## src/rtl/bit_align_pkg.sv

```systemverilog
// Shared state encoding, defaults and counter-width helper for the bit-alignment framer.
package bit_align_pkg;

  typedef enum logic [1:0] {
    ST_SEARCH  = 2'd0,
    ST_CONFIRM = 2'd1,
    ST_LOCKED  = 2'd2
  } align_state_e;

  localparam int          DEF_WORD_W = 12;
  localparam logic [11:0] DEF_TP     = 12'hA5B;

  // Width needed to hold the values 0..max_val inclusive.
  function automatic int cnt_width(input int max_val);
    return (max_val < 1) ? 1 : $clog2(max_val + 1);
  endfunction

  localparam int DEF_LOCK_CNT_W = cnt_width(4);
  localparam int DEF_LOSS_CNT_W = cnt_width(2);
  localparam int DEF_BIT_CNT_W  = $clog2(DEF_WORD_W);

endpackage

```

## src/rtl/align_pattern_det.sv

```systemverilog
// Sliding serial window: exposes the window including the bit arriving this cycle and
// flags when that window equals the training pattern, at any bit offset.
module align_pattern_det
  import bit_align_pkg::*;
#(
  parameter int                WORD_W = DEF_WORD_W,
  parameter logic [WORD_W-1:0] TP     = DEF_TP
) (
  input  logic              CLK_IN,
  input  logic              Test_N,
  input  logic              serial_data,
  output logic [WORD_W-1:0] sr_next,
  output logic              match
);

  logic [WORD_W-1:0] sr_r;

  assign sr_next = {serial_data, sr_r[WORD_W-1:1]};
  assign match   = (sr_next == TP);

  always_ff @(posedge CLK_IN or negedge Test_N) begin
    if (!Test_N) begin
      sr_r <= '0;
    end else begin
      sr_r <= sr_next;
    end
  end

endmodule

```

## src/rtl/bit_align_framer.sv

```systemverilog
// Word framer: searches for the training pattern, confirms it on successive word
// boundaries, then deserialises words and watches for lock loss while training.
module bit_align_framer
  import bit_align_pkg::*;
#(
  parameter int                WORD_W   = DEF_WORD_W,
  parameter logic [WORD_W-1:0] TP       = DEF_TP,
  parameter int                LOCK_CNT = 4,
  parameter int                LOSS_CNT = 2,
  parameter int                CNT_W    = 8
) (
  input  logic              CLK_IN,
  input  logic              Test_N,
  input  logic              serial_data,
  input  logic              train_en,
  input  logic              retrain,
  output logic [WORD_W-1:0] data_word,
  output logic              word_valid,
  output logic              SDR_CLK,
  output logic              locked,
  output logic [CNT_W-1:0]  realign_cnt
);

  localparam int MC_W = cnt_width(LOCK_CNT);
  localparam int EC_W = cnt_width(LOSS_CNT);
  localparam int BC_W = $clog2(WORD_W);
  localparam logic [BC_W-1:0] BIT_LAST = BC_W'(WORD_W - 1);
  localparam logic [BC_W-1:0] BIT_HALF = BC_W'(WORD_W / 2 - 1);
  localparam logic [MC_W-1:0] LOCK_LIM = MC_W'(LOCK_CNT);
  localparam logic [EC_W-1:0] LOSS_LIM = EC_W'(LOSS_CNT);

  align_state_e      state_r, state_s;
  logic [BC_W-1:0]   bit_cnt_r, bit_cnt_s;
  logic [MC_W-1:0]   match_cnt_r, match_cnt_s;
  logic [EC_W-1:0]   err_cnt_r, err_cnt_s;
  logic [CNT_W-1:0]  realign_cnt_r, realign_cnt_s;
  logic [WORD_W-1:0] data_word_r, data_word_s;
  logic              word_valid_r, word_valid_s;
  logic              sdr_clk_r, sdr_clk_s;
  logic              locked_r, locked_s;
  logic [WORD_W-1:0] sr_next_s;
  logic              match_s, boundary_s, fail_s, stay_locked_s;

  align_pattern_det #(.WORD_W(WORD_W), .TP(TP)) u_det (
    .CLK_IN      (CLK_IN),
    .Test_N      (Test_N),
    .serial_data (serial_data),
    .sr_next     (sr_next_s),
    .match       (match_s)
  );

  assign boundary_s = (bit_cnt_r == BIT_LAST);

  // Next state and alignment counters; retrain overrides every transition.
  always_comb begin
    state_s     = state_r;
    bit_cnt_s   = boundary_s ? '0 : bit_cnt_r + BC_W'(1);
    match_cnt_s = match_cnt_r;
    err_cnt_s   = err_cnt_r;
    fail_s      = 1'b0;
    if (retrain) begin
      state_s     = ST_SEARCH;
      bit_cnt_s   = '0;
      match_cnt_s = '0;
      err_cnt_s   = '0;
    end else begin
      case (state_r)
        ST_SEARCH: begin
          if (match_s) begin
            bit_cnt_s   = '0;
            match_cnt_s = MC_W'(1);
            err_cnt_s   = '0;
            state_s     = (LOCK_CNT == 1) ? ST_LOCKED : ST_CONFIRM;
          end else begin
            state_s = ST_SEARCH;
          end
        end
        ST_CONFIRM: begin
          if (boundary_s && match_s) begin
            match_cnt_s = match_cnt_r + MC_W'(1);
            state_s     = (match_cnt_s == LOCK_LIM) ? ST_LOCKED : ST_CONFIRM;
          end else if (boundary_s) begin
            match_cnt_s = '0;
            fail_s      = 1'b1;
            state_s     = ST_SEARCH;
          end else begin
            state_s = ST_CONFIRM;
          end
        end
        ST_LOCKED: begin
          if (boundary_s && train_en && !match_s) begin
            err_cnt_s = err_cnt_r + EC_W'(1);
            if (err_cnt_s == LOSS_LIM) begin
              err_cnt_s = '0;
              fail_s    = 1'b1;
              state_s   = ST_SEARCH;
            end else begin
              state_s = ST_LOCKED;
            end
          end else if (boundary_s && train_en) begin
            err_cnt_s = '0;
          end else begin
            state_s = ST_LOCKED;
          end
        end
        default: begin
          state_s = ST_SEARCH;
        end
      endcase
    end
  end

  // Output next-values; words are only presented while lock is held across the edge.
  always_comb begin
    stay_locked_s = (state_r == ST_LOCKED) && (state_s == ST_LOCKED);
    word_valid_s  = stay_locked_s && boundary_s;
    data_word_s   = word_valid_s ? sr_next_s : data_word_r;
    locked_s      = (state_s == ST_LOCKED);
    if (fail_s && (realign_cnt_r != {CNT_W{1'b1}})) begin
      realign_cnt_s = realign_cnt_r + CNT_W'(1);
    end else begin
      realign_cnt_s = realign_cnt_r;
    end
    if (!stay_locked_s) begin
      sdr_clk_s = 1'b0;
    end else if (boundary_s) begin
      sdr_clk_s = 1'b1;
    end else if (bit_cnt_r == BIT_HALF) begin
      sdr_clk_s = 1'b0;
    end else begin
      sdr_clk_s = sdr_clk_r;
    end
  end

  // State, counters and registered outputs.
  always_ff @(posedge CLK_IN or negedge Test_N) begin
    if (!Test_N) begin
      state_r       <= ST_SEARCH;
      bit_cnt_r     <= '0;
      match_cnt_r   <= '0;
      err_cnt_r     <= '0;
      realign_cnt_r <= '0;
      data_word_r   <= '0;
      word_valid_r  <= 1'b0;
      sdr_clk_r     <= 1'b0;
      locked_r      <= 1'b0;
    end else begin
      state_r       <= state_s;
      bit_cnt_r     <= bit_cnt_s;
      match_cnt_r   <= match_cnt_s;
      err_cnt_r     <= err_cnt_s;
      realign_cnt_r <= realign_cnt_s;
      data_word_r   <= data_word_s;
      word_valid_r  <= word_valid_s;
      sdr_clk_r     <= sdr_clk_s;
      locked_r      <= locked_s;
    end
  end

  assign data_word   = data_word_r;
  assign word_valid  = word_valid_r;
  assign SDR_CLK     = sdr_clk_r;
  assign locked      = locked_r;
  assign realign_cnt = realign_cnt_r;

endmodule
```

## config.mk

```make
export PLATFORM = ihp-sg13g2
export DESIGN_NAME = bit_align_framer
export DESIGN_NICKNAME = d
export VERILOG_FILES = /design/src/rtl/bit_align_pkg.sv /design/src/rtl/align_pattern_det.sv /design/src/rtl/bit_align_framer.sv
export SDC_FILE = /design/constraint.sdc
export NUM_CORES = 1
export LEC_CHECK = 0
export BUFFER_PORTS_ARGS = -buffer_cell sg13g2_buf_2
export CORE_MARGIN = 18
export CORE_UTILIZATION = 60
export DETAILED_ROUTE_END_ITERATION = 8
export PLACE_DENSITY_LB_ADDON = 0.05
export SYNTH_ARGS = -nofsm -noshare
export SYNTH_HDL_FRONTEND = slang
export SYNTH_SLANG_ARGS = --single-unit
```

## constraint.sdc

```tcl
create_clock -name CLK_IN -period 2.33 [get_ports CLK_IN]
set_input_delay 0 -clock CLK_IN [delete_from_list [all_inputs] [get_ports CLK_IN]]
set_output_delay 0 -clock CLK_IN [all_outputs]
set_load 0.01 [all_outputs]
```

Yosys cells after proc, flatten, opt, wreduce, memory -nomap -nowiden --
Cells that the tools add are included.
Cells by class: $add $sub $neg 4, multipliers 0, divide/modulo/power cells 0, magnitude comparators 0, eq/ne operators 13, shifts and indexed selects 0, mux-type cells 33, bitwise gates (word level) 0, reduce and logical (&&, ||, !) cells 12
Operators with widths (count):
- $mux W2 | 11
- $mux W4 | 4
- $eq A12 B12 Y1 const B | 1
- $mux W3 | 4
- $mux W1 | 10
- $add A8 B1 Y8 const B | 1
- $ne A4 B4 Y1 const B | 2
- $ne A8 B8 Y1 const B | 1
- $eq A2 B2 Y1 const B | 3
- $logic_and A1 B1 Y1 | 6
- $pmux W2 S3 | 1
- $pmux W3 S2 | 1
- $reduce_and A3 Y1 | 2
- $reduce_bool A3 Y1 | 2
- $add A4 B1 Y4 const B | 1
- $eq A4 B3 Y1 const B | 1
- $eq A4 B4 Y1 const B | 1
- $pmux W2 S2 | 1
- $add A3 B1 Y3 const B | 1
- $eq A3 B3 Y1 const B | 1
- $ne A3 B2 Y1 const B | 1
- $ne A3 B3 Y1 const B | 1
- $add A2 B1 Y2 const B | 1
- $eq A2 B1 Y1 const B | 1
- 3 further kinds | 3
Word-level totals: flip-flop bits (word level) 46, latch bits 0, bits in writable memories 0, memory bits (read-only) 0, input port bits 5, output and inout port bits 23, memories kept 0

Depth between registers and ports, before layout --
Gate-level depths: netlist of the first run.
depth in word-level cells 9, gate-level depth with buffers 6, depth with buffers taken out 5

Modules after synthesis --
From an unflattened synthesis of the first run, not the netlist that was laid out.
Second synthesis, totals: cell total of the unflattened synthesis 148, area total of the unflattened synthesis 3289.4 um2
By module, submodules not included:
- bit_align_framer | instances 1, cells each 128, area an instance 2661.6 um2, seq. area each 1616.6 um2
- align_pattern_det | instances 1, cells each 20, area an instance 627.8 um2, seq. area each 538.9 um2

Worst setup path before layout of the first run --
OpenSTA, ideal clock, no wires.
path type flip-flop to flip-flop, start point reg bit_cnt_r[3], end point reg data_word_r[10], in the netlist data_word[10], library setup time 0.118 ns, arrival time 0.998 ns, data required time 2.212 ns, path slack 1.214 ns, stages on the path, launching flop included 7, period minus slack after synthesis 1.116 ns, cell sequence dfrbpq_1 -> nor2b_1 -> nand2b_1 -> nor3_1 -> o21ai_1 -> buf_4 -> mux2_1
Between the ends: cells in the longest elaborated chain, start to end 9, elaborated cells between the ends (all ways) 13, those cells by class eq/ne (2); mux (6); reduce/logical (5)
RTL lines:
- start: declaration | line bit_align_framer.sv:33 | logic [BC_W-1:0] bit_cnt_r, bit_cnt_s;
- start signal: assignment | line bit_align_framer.sv:149 | bit_cnt_r <= bit_cnt_s;
- $eq A4 B4 Y1 * | line bit_align_framer.sv:52 | assign boundary_s = (bit_cnt_r == BIT_LAST);
- $logic_and A1 B1 Y1 | line bit_align_framer.sv:91, bit_align_framer.sv:100
- $mux W2 / $logic_and A1 B1 Y1 (equally long branches) | line bit_align_framer.sv:100, bit_align_framer.sv:91
- $mux W2 | line bit_align_framer.sv:91 | if (boundary_s && train_en && !match_s) begin
- $pmux W2 S3 | line bit_align_framer.sv:67 | case (state_r)
- $mux W2 | line bit_align_framer.sv:61 | if (retrain) begin
- $eq A2 B2 Y1 | line bit_align_framer.sv:115 | stay_locked_s = (state_r == ST_LOCKED) && (state_s == ST_LOCKED);
- $logic_and A1 B1 Y1 | line bit_align_framer.sv:115
- $logic_and A1 B1 Y1 * | line bit_align_framer.sv:116 | word_valid_s = stay_locked_s && boundary_s;
- end signal: assignment | line bit_align_framer.sv:153 | data_word_r <= data_word_s;
- end: declaration | line bit_align_framer.sv:37 | logic [WORD_W-1:0] data_word_r, data_word_s;
Every way passes the cells marked *; elsewhere a longest branch is shown, timed or not. A chain may end at the register's enable or synchronous reset.

Final worst setup path of the first run --
start point in serial_data, end point reg data_word_r[6], in the netlist data_word[6]
Between the ends: cells in the longest elaborated chain, start to end 9, elaborated cells between the ends (all ways) 12, those cells by class eq/ne (2); mux (5); reduce/logical (5)
RTL lines:
- start: declaration | line bit_align_framer.sv:14 | input logic serial_data,
- $eq A12 B12 Y1 * | line align_pattern_det.sv:19 | assign match = (sr_next == TP);
- $logic_not A1 Y1 | line bit_align_framer.sv:91
- $logic_and A1 B1 Y1 | line bit_align_framer.sv:91
- $mux W2 | line bit_align_framer.sv:91
- $pmux W2 S3 * | line bit_align_framer.sv:67
- $mux W2 * | line bit_align_framer.sv:61
- $eq A2 B2 Y1 * | line bit_align_framer.sv:115
- $logic_and A1 B1 Y1 * | line bit_align_framer.sv:115
- $logic_and A1 B1 Y1 * | line bit_align_framer.sv:116
Marks and branches as above.

==> impl_metrics.yaml, run 1 <==
status:
  status: "completed"
timing:
  tightest_slew_ps: 391.4
  drv_fanout: 0
  final_hold_viol_count: 0
  maxSlewViolCount: 0
  fin_setup_tns_ps: 0
  rsz0062_at_grt: "no"
  fmax_mhz: 673.1
  post-route-period-util_pct: 63.76
  fin_crit_ps: 1486
  setup_violations: 0
  relSlewSlack_pct: 84.39
  skew_ps: 4.578
global_routing:
  grt_start_max_net_pins: 9
  grt_pass1_wl_um: 8373
  gr-max-usage-layer: "Metal2"
  antenna_found_initial: 0
  first_global_vias: 1414
  grtUsagemetal2_pct: 16.09
  use_metal4_pct: 0
  grt.total_usage_pct: 6.133
  use_metal3_pct: 9.304
  grt_overflow: 0
yosys:
  synth_cell_types: 28
  synth_compound_area_share_pct: 5.469
  synth_xor_xnor_area_share_pct: 2.104
  synthSimpleGateAreaFrac_pct: 19.15
  netlist_area_sq_um: 3449
  syn_nets: 173
  synthMuxAreaShare_pct: 8.417
  ys_ff_latch: 44
  seq_area_frac_synth_pct: 62.49
  synth.top_cells.by_area: "dfrbpq_1 (62%), mux2_1 (8.4%), nor3_1 (3.9%), nor2_1 (2.5%), a21oi_1 (2.4%)"
  synth_top_area_cell: "dfrbpq_1"
  syn_inst: 168
  yosys_warnings: 1
  yosysTopAreaCellShare_pct: 62.49
  syn_area_per_cell_sq_um: 20.53
  synth_comb_area_leader: "simple AND/OR/NAND/NOR gates"
placed_design:
  placed_cells: 201
  placed_cell_area_sq_um: 3730
  io_buffers: 27
  dp_hpwl_um: 3922
  gp_congestion: 0.4648
cells_and_area:
  syn_to_final_growth_pct: 13.99
  final_nets: 220
  antennaDiodeCount: 0
  final_cells: 217
  layout-drive-gt1-share_pct: 18.43
  final_area_sq_um: 3932
  fin_util_pct: 72.65
routing:
  vias: 1350
  antenna_left: 0
  drt-total-wl_um: 5203
  wl_metal2_um: 2779
  metal4WireLength_um: 125
  wl_per_cell_um: 23.98
  route.detailed.drc: 0
  drtPass1Iterations: 4
  viasPerCell: 6.221
  wl_metal3_um: 2282
  dr.first_iter.drc_count: 116
clocking:
  cts_sinks: 44
  path_clk_slew_ps: 40
  htree_num_levels: 3
  clock_latency_ps: 220
  cts_inserted_buffers: 9
  post-cts-setup-buffers: 0
  root_buffer: "buf_4"
  cts_tree: "built"
  clock_path_buffers: 2
  post_cts_resized: 0
job:
  drv_cap: 0
floorplanning:
  taps: 0
  die_x_um: 111.8
  rows: 19
  core-area_sq_um: 5412
  start_util_pct: 63.73
  ios: 28
  design.die.area_sq_um: 12500
  die_y_um: 111.8
power:
  power_density_nw_per_um2: 348.7
  p_leak_nw: 116.7
  ir_drop_v: 0.002984
critical_path:
  crit_start: "serial_data"
  reg2regPathDepth: 6
  rr_startpoint: "u_det.sr_r[1]$_DFF_PN0_"
  crit-reg2reg-capture: "data_word[6]$_DFFE_PN0P_"
  r2r_slack_ps: 870
  worstSetupStartpointType: "input port"
  cp-end-kind: "register"
  critPathMaxFanout: 8
  worstPathRequired_ps: 2430
  critPathKind: "in2reg"
  crit_arrival_ps: 1590
hold_path:
  hold_end: "SDR_CLK$_DFFE_PN0P_"
  hold_depth: 4
  hold_path_class: "in2reg"
  hp-start: "train_en"
## state kept, by name, summed over array words and instances (netlist names)
register / count
data_word: 12
u_det.sr_r: 11
realign_cnt: 8
bit_cnt_r: 4
match_cnt_r: 3
err_cnt_r: 2
SDR_CLK: 1
locked: 1
state_r: 1
word_valid: 1
## worst max-delay path, stage by stage
cell and delay (ps):
dlygate4sd3_1 350, buf_2 80, nor2b_2 110, nand4_1 250
nor2_2 150, o21ai_1 240, buf_1 230, mux2_1 170
## how the worst max path moves through the flow
stage	to	slack, ps	cells past startpoint
CTS	data_word[6]$_DFFE_PN0P_	860	8
floorplan	data_word[10]$_DFFE_PN0P_	1210	6
finish	data_word[6]$_DFFE_PN0P_	840	8
global route	data_word[6]$_DFFE_PN0P_	760	6
global placement	data_word[1]$_DFFE_PN0P_	920	6
detailed placement	data_word[6]$_DFFE_PN0P_	900	6
## power by group
group	total [mW]	internal, mW	switching [mW]
clock	0.306	0.147	0.159
combinational	0.0301	0.0120	0.0181
sequential	1.03	1.03	0.00796
## through the flow
stage	hold slack [ps]	worst slack, ps	power, mW
after floorplan	32.23	1214	1.056
after global placement	109.1	917.0	1.074
after detailed placement	111.0	901.2	1.074
after CTS	120.5	859.5	1.382
after global routing	123.3	763.8	1.417
final	133.3	844.3	1.371
## final cells by class
type | count | area [sq um]
Inverter | 11 | 59.88
Clock inverter | 4 | 21.77
Timing Repair Buffer | 38 | 352.0
Fill cell | 227 | 1481
Multi-Input combinational cell | 111 | 1212
Clock buffer | 9 | 130.6
Sequential cell | 44 | 2156
## placed cells by master, fill, tap and decap left out, drive strengths merged
master / instances
nand2: 11
nand3: 3
o21ai: 8
a21oi: 9
and4: 1
dlygate4sd3: 3
or2: 1
inv: 15
a21o: 1
nor2b: 6
or4: 3
a22oi: 2
mux2: 16
nand2b: 4
buf: 44
and2: 3
nand4: 5
nor2: 13
or3: 2
nand3b: 2
nor3: 15
dfrbpq: 44
xor2: 4
xnor2: 1
nor4: 1
## synthesized netlist by cell type (all sizes together)
cell type	instances
nand2	11
or2	1
nand4	5
or3	2
xor2	4
and4	1
dfrbpq	44
inv	11
o21ai	8
and2	3
nor3	15
nand3	3
nor4	1
a21oi	9
nor2b	6
or4	3
nand2b	4
nand3b	2
a21o	1
mux2	16
nor2	13
buf	2
a22oi	2
xnor2	1
## kinds of logic (layout without fill, tap and decap cells)
group                     after synthesis  after routing
and+or+nand+nor                        70             70
DFF                                    44             44
AOI/OAI and AO/OA                      20             20
muxes                                  16             16
buffers and inverters                  13             62
xor gates and xnor gates                5              5
## layer usage
layer,share of wire [%],up-vias
Metal1,-,715
Metal3,44,28
Metal2,53,605
Metal4,2.4,2
Metal5,0.31,-
## timing repair
action | 4_1_cts | 5_1_grt
setup endpoints to repair | 0 | 0
hold buffers | 3 | 0
endpoints found under the hold margin | 4 | 0
No activity file was read; power rests on OpenSTA's default activity.
==> inputs of run 2 (changes only) <==
- CORE_UTILIZATION: 60 -> 56
- clock period: 2.33 -> 1.45 ns (I/O delays scaled with it)
==> run 2 against run 1 <==
- critical endpoint is now data_word[5]$_DFFE_PN0P_
- first-iteration DRC count shrank 45%
- worst hold slack lost 45 ps
- total power grew 61%
- largest power group unchanged
==> impl_metrics.yaml, run 2 (same netlist as run 1, synthesis figures left out) <==
floorplanning:
  design.die.area_sq_um: 13110
  die_x_um: 114.5
  die_y_um: 114.5
  start_util_pct: 58.31
  taps: 0
  core-area_sq_um: 5915
  ios: 28
  rows: 20
power:
  ir_drop_v: 0.006287
  power_mw: 2.211
  combPwrFrac_pct: 2.2
  p_int_mw: 1.905
  power_frac_seq_pct: 75.2
  p_leak_nw: 143.5
  power_density_nw_per_um2: 558.3
  clkPwrFrac_pct: 22.6
  p_switching_uw: 306.4
  p_sw_share_pct: 13.86
timing:
  rsz0062_at_grt: "no"
  skew_ps: 5.025
  final_hold_viol_count: 0
  relSlewSlack_pct: 88.26
  fin_setup_tns_ps: 0
  fmax_mhz: 807.0
  maxSlewViolCount: 0
  setup_violations: 0
  post-route-period-util_pct: 85.46
  tightest_slew_ps: 294.4
  fin_crit_ps: 1239
  drv_fanout: 0
critical_path:
  rr_startpoint: "bit_cnt_r[3]$_DFF_PN0_"
  crit-reg2reg-capture: "data_word[5]$_DFFE_PN0P_"
  reg2regPathDepth: 6
  critPathMaxFanout: 8
  crit_start: "bit_cnt_r[3]$_DFF_PN0_"
  cp_slowest_stage_delay_ps: 240
  crit_slowest_cell: "dfrbpq_1"
  worstSetupStartpointType: "register"
  worstPathRequired_ps: 1570
  crit_arrival_ps: 1360
  cp-end-kind: "register"
  critPathCapture: "data_word[5]$_DFFE_PN0P_"
  critPathKind: "reg2reg"
  crit_path_cell_trace: "nor2b_1 > nand2b_1 > nor3_1 > o21ai_1 > buf_1 > mux2_1"
  r2r_slack_ps: 210
routing:
  wl_metal2_um: 2934
  drt-total-wl_um: 5480
  wl_metal3_um: 2459
  route.detailed.drc: 0
  viasPerCell: 6.297
  drtPass1Iterations: 4
  antenna_left: 0
  vias: 1398
  dr.first_iter.drc_count: 64
  metal4WireLength_um: 86
  wl_per_cell_um: 24.68
clocking:
  cts_tree: "built"
  clock_path_buffers: 2
  cts_sinks: 44
  path_clk_slew_ps: 40
  htree_num_levels: 3
  post-cts-setup-buffers: 0
  root_buffer: "buf_4"
  cts_inserted_buffers: 9
  clock_latency_ps: 230
hold_path:
  hold_path_class: "in2reg"
placed_design:
  dp_hpwl_um: 4091
  gp_congestion: 0.4695
  io_buffers: 27
cells_and_area:
  fill_cells: 283
  final_nets: 225
  regArea_sq_um: 2156
  final_common_cell: "dfrbpq_1"
  syn_to_final_growth_pct: 14.83
  layout-drive-gt1-share_pct: 18.47
  multi_input_area_sq_um: 1212
  largest_register_ffs: 12
  layout_common_cells: "dfrbpq_1 (44), buf_2 (28), mux2_1 (16)"
  antennaDiodeCount: 0
global_routing:
  first_global_vias: 1430
  grt_overflow: 0
  antenna_found_initial: 0
  grt_pass1_wl_um: 8913
  grt_start_max_net_pins: 9
  grt.total_usage_pct: 6.383
job:
  drv_cap: 0
status:
  status: "completed"
-- run 2: cell types whose count changed in the layout (fill, tap and decap cells not counted) --
cell	change
buf_1	+5
buf_2	+1
dlygate4sd3_1	-1
-- run 2: layout make-up --
| class | instances | area share, % |
|---|---|---|
| clock inverter | 4 | 0.5497 |
| clock buffer | 9 | 3.298 |
| sequential | 44 | 54.42 |
| inverter | 11 | 1.512 |
| timing repair buffer | 43 | 9.620 |
| multi-input combinational | 111 | 30.60 |
-- run 2: worst min-delay path by stage --
stage / start / to / slack, ps / depth (start not counted)
finish: retrain / match_cnt_r[1]$_DFFE_PN0P_ / 90 / 3
global route: retrain / match_cnt_r[1]$_DFFE_PN0P_ / 90 / 3
CTS: Test_N / data_word[9]$_DFFE_PN0P_ / 2 / 1
detailed placement: serial_data / u_det.sr_r[11]$_DFF_PN0_ / 110 / 1
global placement: serial_data / u_det.sr_r[11]$_DFF_PN0_ / 110 / 1
floorplan: serial_data / u_det.sr_r[11]$_DFF_PN0_ / 30 / 0
-- run 2: critical path, delay by kind of cell (launching register included) --
kind                   cells  cell delay (ps)
AO/OA/AOI/OAI              1              100
AND/OR/NAND/NOR            3              420
flip-flops                 1              240
multiplexers               1              180
buffers and inverters      1              200
-- run 2: power by group through the flow --
stage | Sequential [mW] | Combinational [mW] | Clock [mW]
after floorplan | 1.68 | 0.0168 | 0
after global placement | 1.68 | 0.0452 | 0
after detailed placement | 1.68 | 0.0454 | 0
after CTS | 1.66 | 0.0478 | 0.515
after global routing | 1.66 | 0.0549 | 0.566
final | 1.66 | 0.0488 | 0.500
-- run 2: per-layer routing --
layer,track usage (%),part of all wire [%],up-vias
Metal2,15.65,54,653
Metal3,10.47,45,20
Metal4,0,1.6,0
Metal5,0,0,-
Metal1,-,-,725
-- run 2: repair_timing --
action	CTS	global route
hold endpoints to repair	2	3
hold buffers	1	1
resized for setup	0	0
-- run 2: stage by stage --
step / cell area, sq um / worst slack, ps / std cells / hold WS (ps) / util [%]
floorplan: 3449 / 334.2 / 168 / 32.23 / -
global placement: 3776 / 251.6 / 207 / 105.8 / 63.83
detailed placement: 3776 / 226.4 / 207 / 107.8 / 63.83
CTS: 3945 / 211.4 / 221 / 1.831 / 66.69
global route: 3961 / 80.26 / 222 / 89.13 / 66.96
finish: 3961 / 210.8 / 222 / 88.38 / 66.96
==> inputs of run 3 (changes only) <==
- CORE_UTILIZATION: 56 -> 55
- CTS_CLUSTER_DIAMETER: not set -> 120
- SYNTH_HIERARCHICAL: not set -> 1
==> run 3 against run 2 <==
- clock-buffer cell count unchanged
- utilization down 1.1 points
- flip-flop and latch count unchanged
- sequential share of layout area increased by 1.9 points
- register-to-register slack worse by 110 ps
- first-iteration DRC count shrank 33%
- non-clock buffer count increased by 2
- global-route usage decreased by 0.56 points
- synthesized cell count fell by 12%
- sequential power barely moved
- critical path type unchanged
- largest power group unchanged
==> impl_metrics.yaml, run 3 <==
status:
  status: "completed"
power:
  p_sw_share_pct: 13.62
  power_frac_seq_pct: 75.3
  clkPwrFrac_pct: 22.6
  power_mw: 2.204
  p_leak_nw: 149.3
  p_switching_uw: 300.1
  power_density_nw_per_um2: 576.1
  combPwrFrac_pct: 2.1
  p_int_mw: 1.903
  ir_drop_v: 0.001828
floorplanning:
  taps: 0
  start_util_pct: 56.66
  ios: 28
  die_y_um: 113.3
  rows: 20
  die_x_um: 113.3
  core-area_sq_um: 5806
  design.die.area_sq_um: 12840
yosys:
  ys.flop_type: "dfrbpq_1"
  syn_inst: 148
  seq_area_frac_synth_pct: 65.53
  synth_compound_area_share_pct: 6.562
  synth.top_cells.by_area: "dfrbpq_1 (66%), mux2_1 (7.2%), nand2b_1 (2.2%), xnor2_1 (2.2%), a21oi_1 (1.9%)"
  synth.most_common_cell: "dfrbpq_1"
  synth_cell_types: 31
  ys_ff_latch: 44
  netlist_area_sq_um: 3290
  synth_top_area_cell: "dfrbpq_1"
  yosys_warnings: 4
  syn_nets: 153
  synthSimpleGateAreaFrac_pct: 15.17
  synth_xor_xnor_area_share_pct: 3.089
  syn_area_per_cell_sq_um: 22.23
  synthMuxAreaShare_pct: 7.171
  synth_common_cells: "dfrbpq_1 (44), mux2_1 (13), inv_1 (8), nand2_1 (8), nand2b_1 (8)"
  synth_comb_area_leader: "simple AND/OR/NAND/NOR gates"
  yosysTopAreaCellShare_pct: 65.53
routing:
  antenna_left: 0
  drt-total-wl_um: 4948
  viasPerCell: 5.931
  vias: 1204
  route.detailed.drc: 0
  wl_per_cell_um: 24.37
  drtPass1Iterations: 4
  dr.first_iter.drc_count: 43
critical_path:
  cp_slowest_stage_delay_ps: 210
  crit_arrival_ps: 1450
  cp.buffers_inverters: 2
  worstSetupStartpointType: "register"
  crit_path_cell_trace: "nand2b_1 > nor4_2 > buf_2 > or4_1 > a221oi_1 > buf_2 > nand4_1 > xnor2_1"
  path_common_cell: "buf_2"
  critPathMaxFanout: 6
  worstPathRequired_ps: 1560
  crit_family: "simple AND/OR/NAND/NOR gates"
  crit_slowest_cell: "or4_1"
  cp-end-kind: "register"
  critPathKind: "reg2reg"
job:
  drv_cap: 0
timing:
  drv_fanout: 0
  post-route-period-util_pct: 92.73
  layout_setup_ws_ps: 105.4
  final_hold_viol_count: 0
  rsz0062_at_grt: "no"
  whs_ps: 73.22
  relSlewSlack_pct: 90.42
  tightest_slew_ps: 240.2
  fin_setup_tns_ps: 0
  fin_crit_ps: 1345
  skew_ps: 5.844
  fmax_mhz: 743.7
  maxSlewViolCount: 0
  setup_violations: 0
cells_and_area:
  final_cells: 203
  fin_util_pct: 65.88
  fill_cells: 258
  syn_to_final_growth_pct: 16.27
  layout-drive-gt1-share_pct: 21.67
  final_area_sq_um: 3825
  largest_register_ffs: 12
  final_nets: 206
  antennaDiodeCount: 0
  layout_common_cells: "dfrbpq_1 (44), buf_2 (29), mux2_1 (13), buf_1 (13), inv_1 (12)"
  final_common_cell: "dfrbpq_1"
global_routing:
  use_metal3_pct: 9.057
  grt_overflow: 0
  gr-max-usage-layer: "Metal2"
  use_metal4_pct: 0
  antenna_found_initial: 0
  grt_start_max_net_pins: 9
  grtUsagemetal2_pct: 14.97
  grt_pass1_wl_um: 7992
  first_global_vias: 1314
  grt.total_usage_pct: 5.826
placed_design:
  gp_congestion: 0.4852
  pre_cts_ws_ps: 41.95
  dp_hpwl_um: 3785
  placed_cell_area_sq_um: 3612
  io_buffers: 27
  placed_cells: 186
clocking:
  cts_sinks: 44
  cts_tree: "built"
  clock_latency_ps: 220
  clock_path_buffers: 2
  cts_inserted_buffers: 9
  path_clk_slew_ps: 50
  htree_num_levels: 3
  root_buffer: "buf_4"
hold_path:
  hold_path_class: "in2reg"
-- run 3: cell count changes after synthesis, moves of 3 or more --
cell and delta:
inv_1 -3, mux2_1 -3, nand2b_1 +4, nor2_1 -6, nor2b_1 -3, nor3_1 -13
xnor2_1 +4
-- run 3: cell families after synthesis --
group	after synthesis
compound gates	21
xor+xnor	7
buf+inv	13
flops	44
mux	13
simple gates	50
-- run 3: worst register-to-register path: stages (launching register included) --
cell      delay, ps
dfrbpq_1        200
nand2b_1        100
nor4_2           60
buf_2           100
or4_1           210
a221oi_1        160
buf_2           140
nand4_1         150
xnor2_1         110
-- run 3: area by class of cell --
class | instances | area (sq um) | share of cell area [%]
Clock buffer | 9 | 130.6 | 3.416
Clock inverter | 4 | 21.77 | 0.5693
Inverter | 10 | 58.06 | 1.518
Multi-Input combinational cell | 91 | 1052 | 27.51
Sequential cell | 44 | 2156 | 56.36
Timing Repair Buffer | 45 | 406.4 | 10.63
-- run 3: repair_timing --
item	4_1_cts	5_1_grt
endpoints found under the hold margin	6	0
resized for setup	0	1
hold buffers	3	0
setup buffers	0	1
setup endpoints to repair	0	18
-- run 3: path summary, 6_finish.rpt --
kind                                    startpoint                         end  slack [ps]  cells after the start
max                        u_det/sr_r[6]$_DFF_PN0_  realign_cnt[3]$_DFFE_PN0P_         110                      8
min                                       train_en    err_cnt_r[0]$_DFFE_PN0P_          70                      4
max reg2reg                u_det/sr_r[6]$_DFF_PN0_  realign_cnt[3]$_DFFE_PN0P_         110                      8
min reg2reg                u_det/sr_r[5]$_DFF_PN0_     u_det/sr_r[4]$_DFF_PN0_         220                      0
max in group asynchronous                   Test_N      bit_cnt_r[1]$_DFF_PN0_         580                      4
min in group asynchronous                   Test_N  realign_cnt[0]$_DFFE_PN0P_         370                      2
-- run 3: metal layers --
layer | part of all wire, % | routed length [um] | vias up
Metal1 | - | - | 654
Metal2 | 55 | 2721 | 538
Metal3 | 44 | 2172 | 12
Metal4 | 1.1 | 53 | 0
Metal5 | 0 | 0 | -
-- run 3: power by group through the flow --
stage | registers, mW | logic [mW] | clock network [mW]
2_1_floorplan | 1.68 | 0.0137 | 0
3_3_place_gp | 1.68 | 0.0405 | 0
3_5_place_dp | 1.68 | 0.0421 | 0
4_1_cts | 1.66 | 0.0470 | 0.513
5_1_grt | 1.66 | 0.0519 | 0.560
6_report | 1.66 | 0.0467 | 0.497
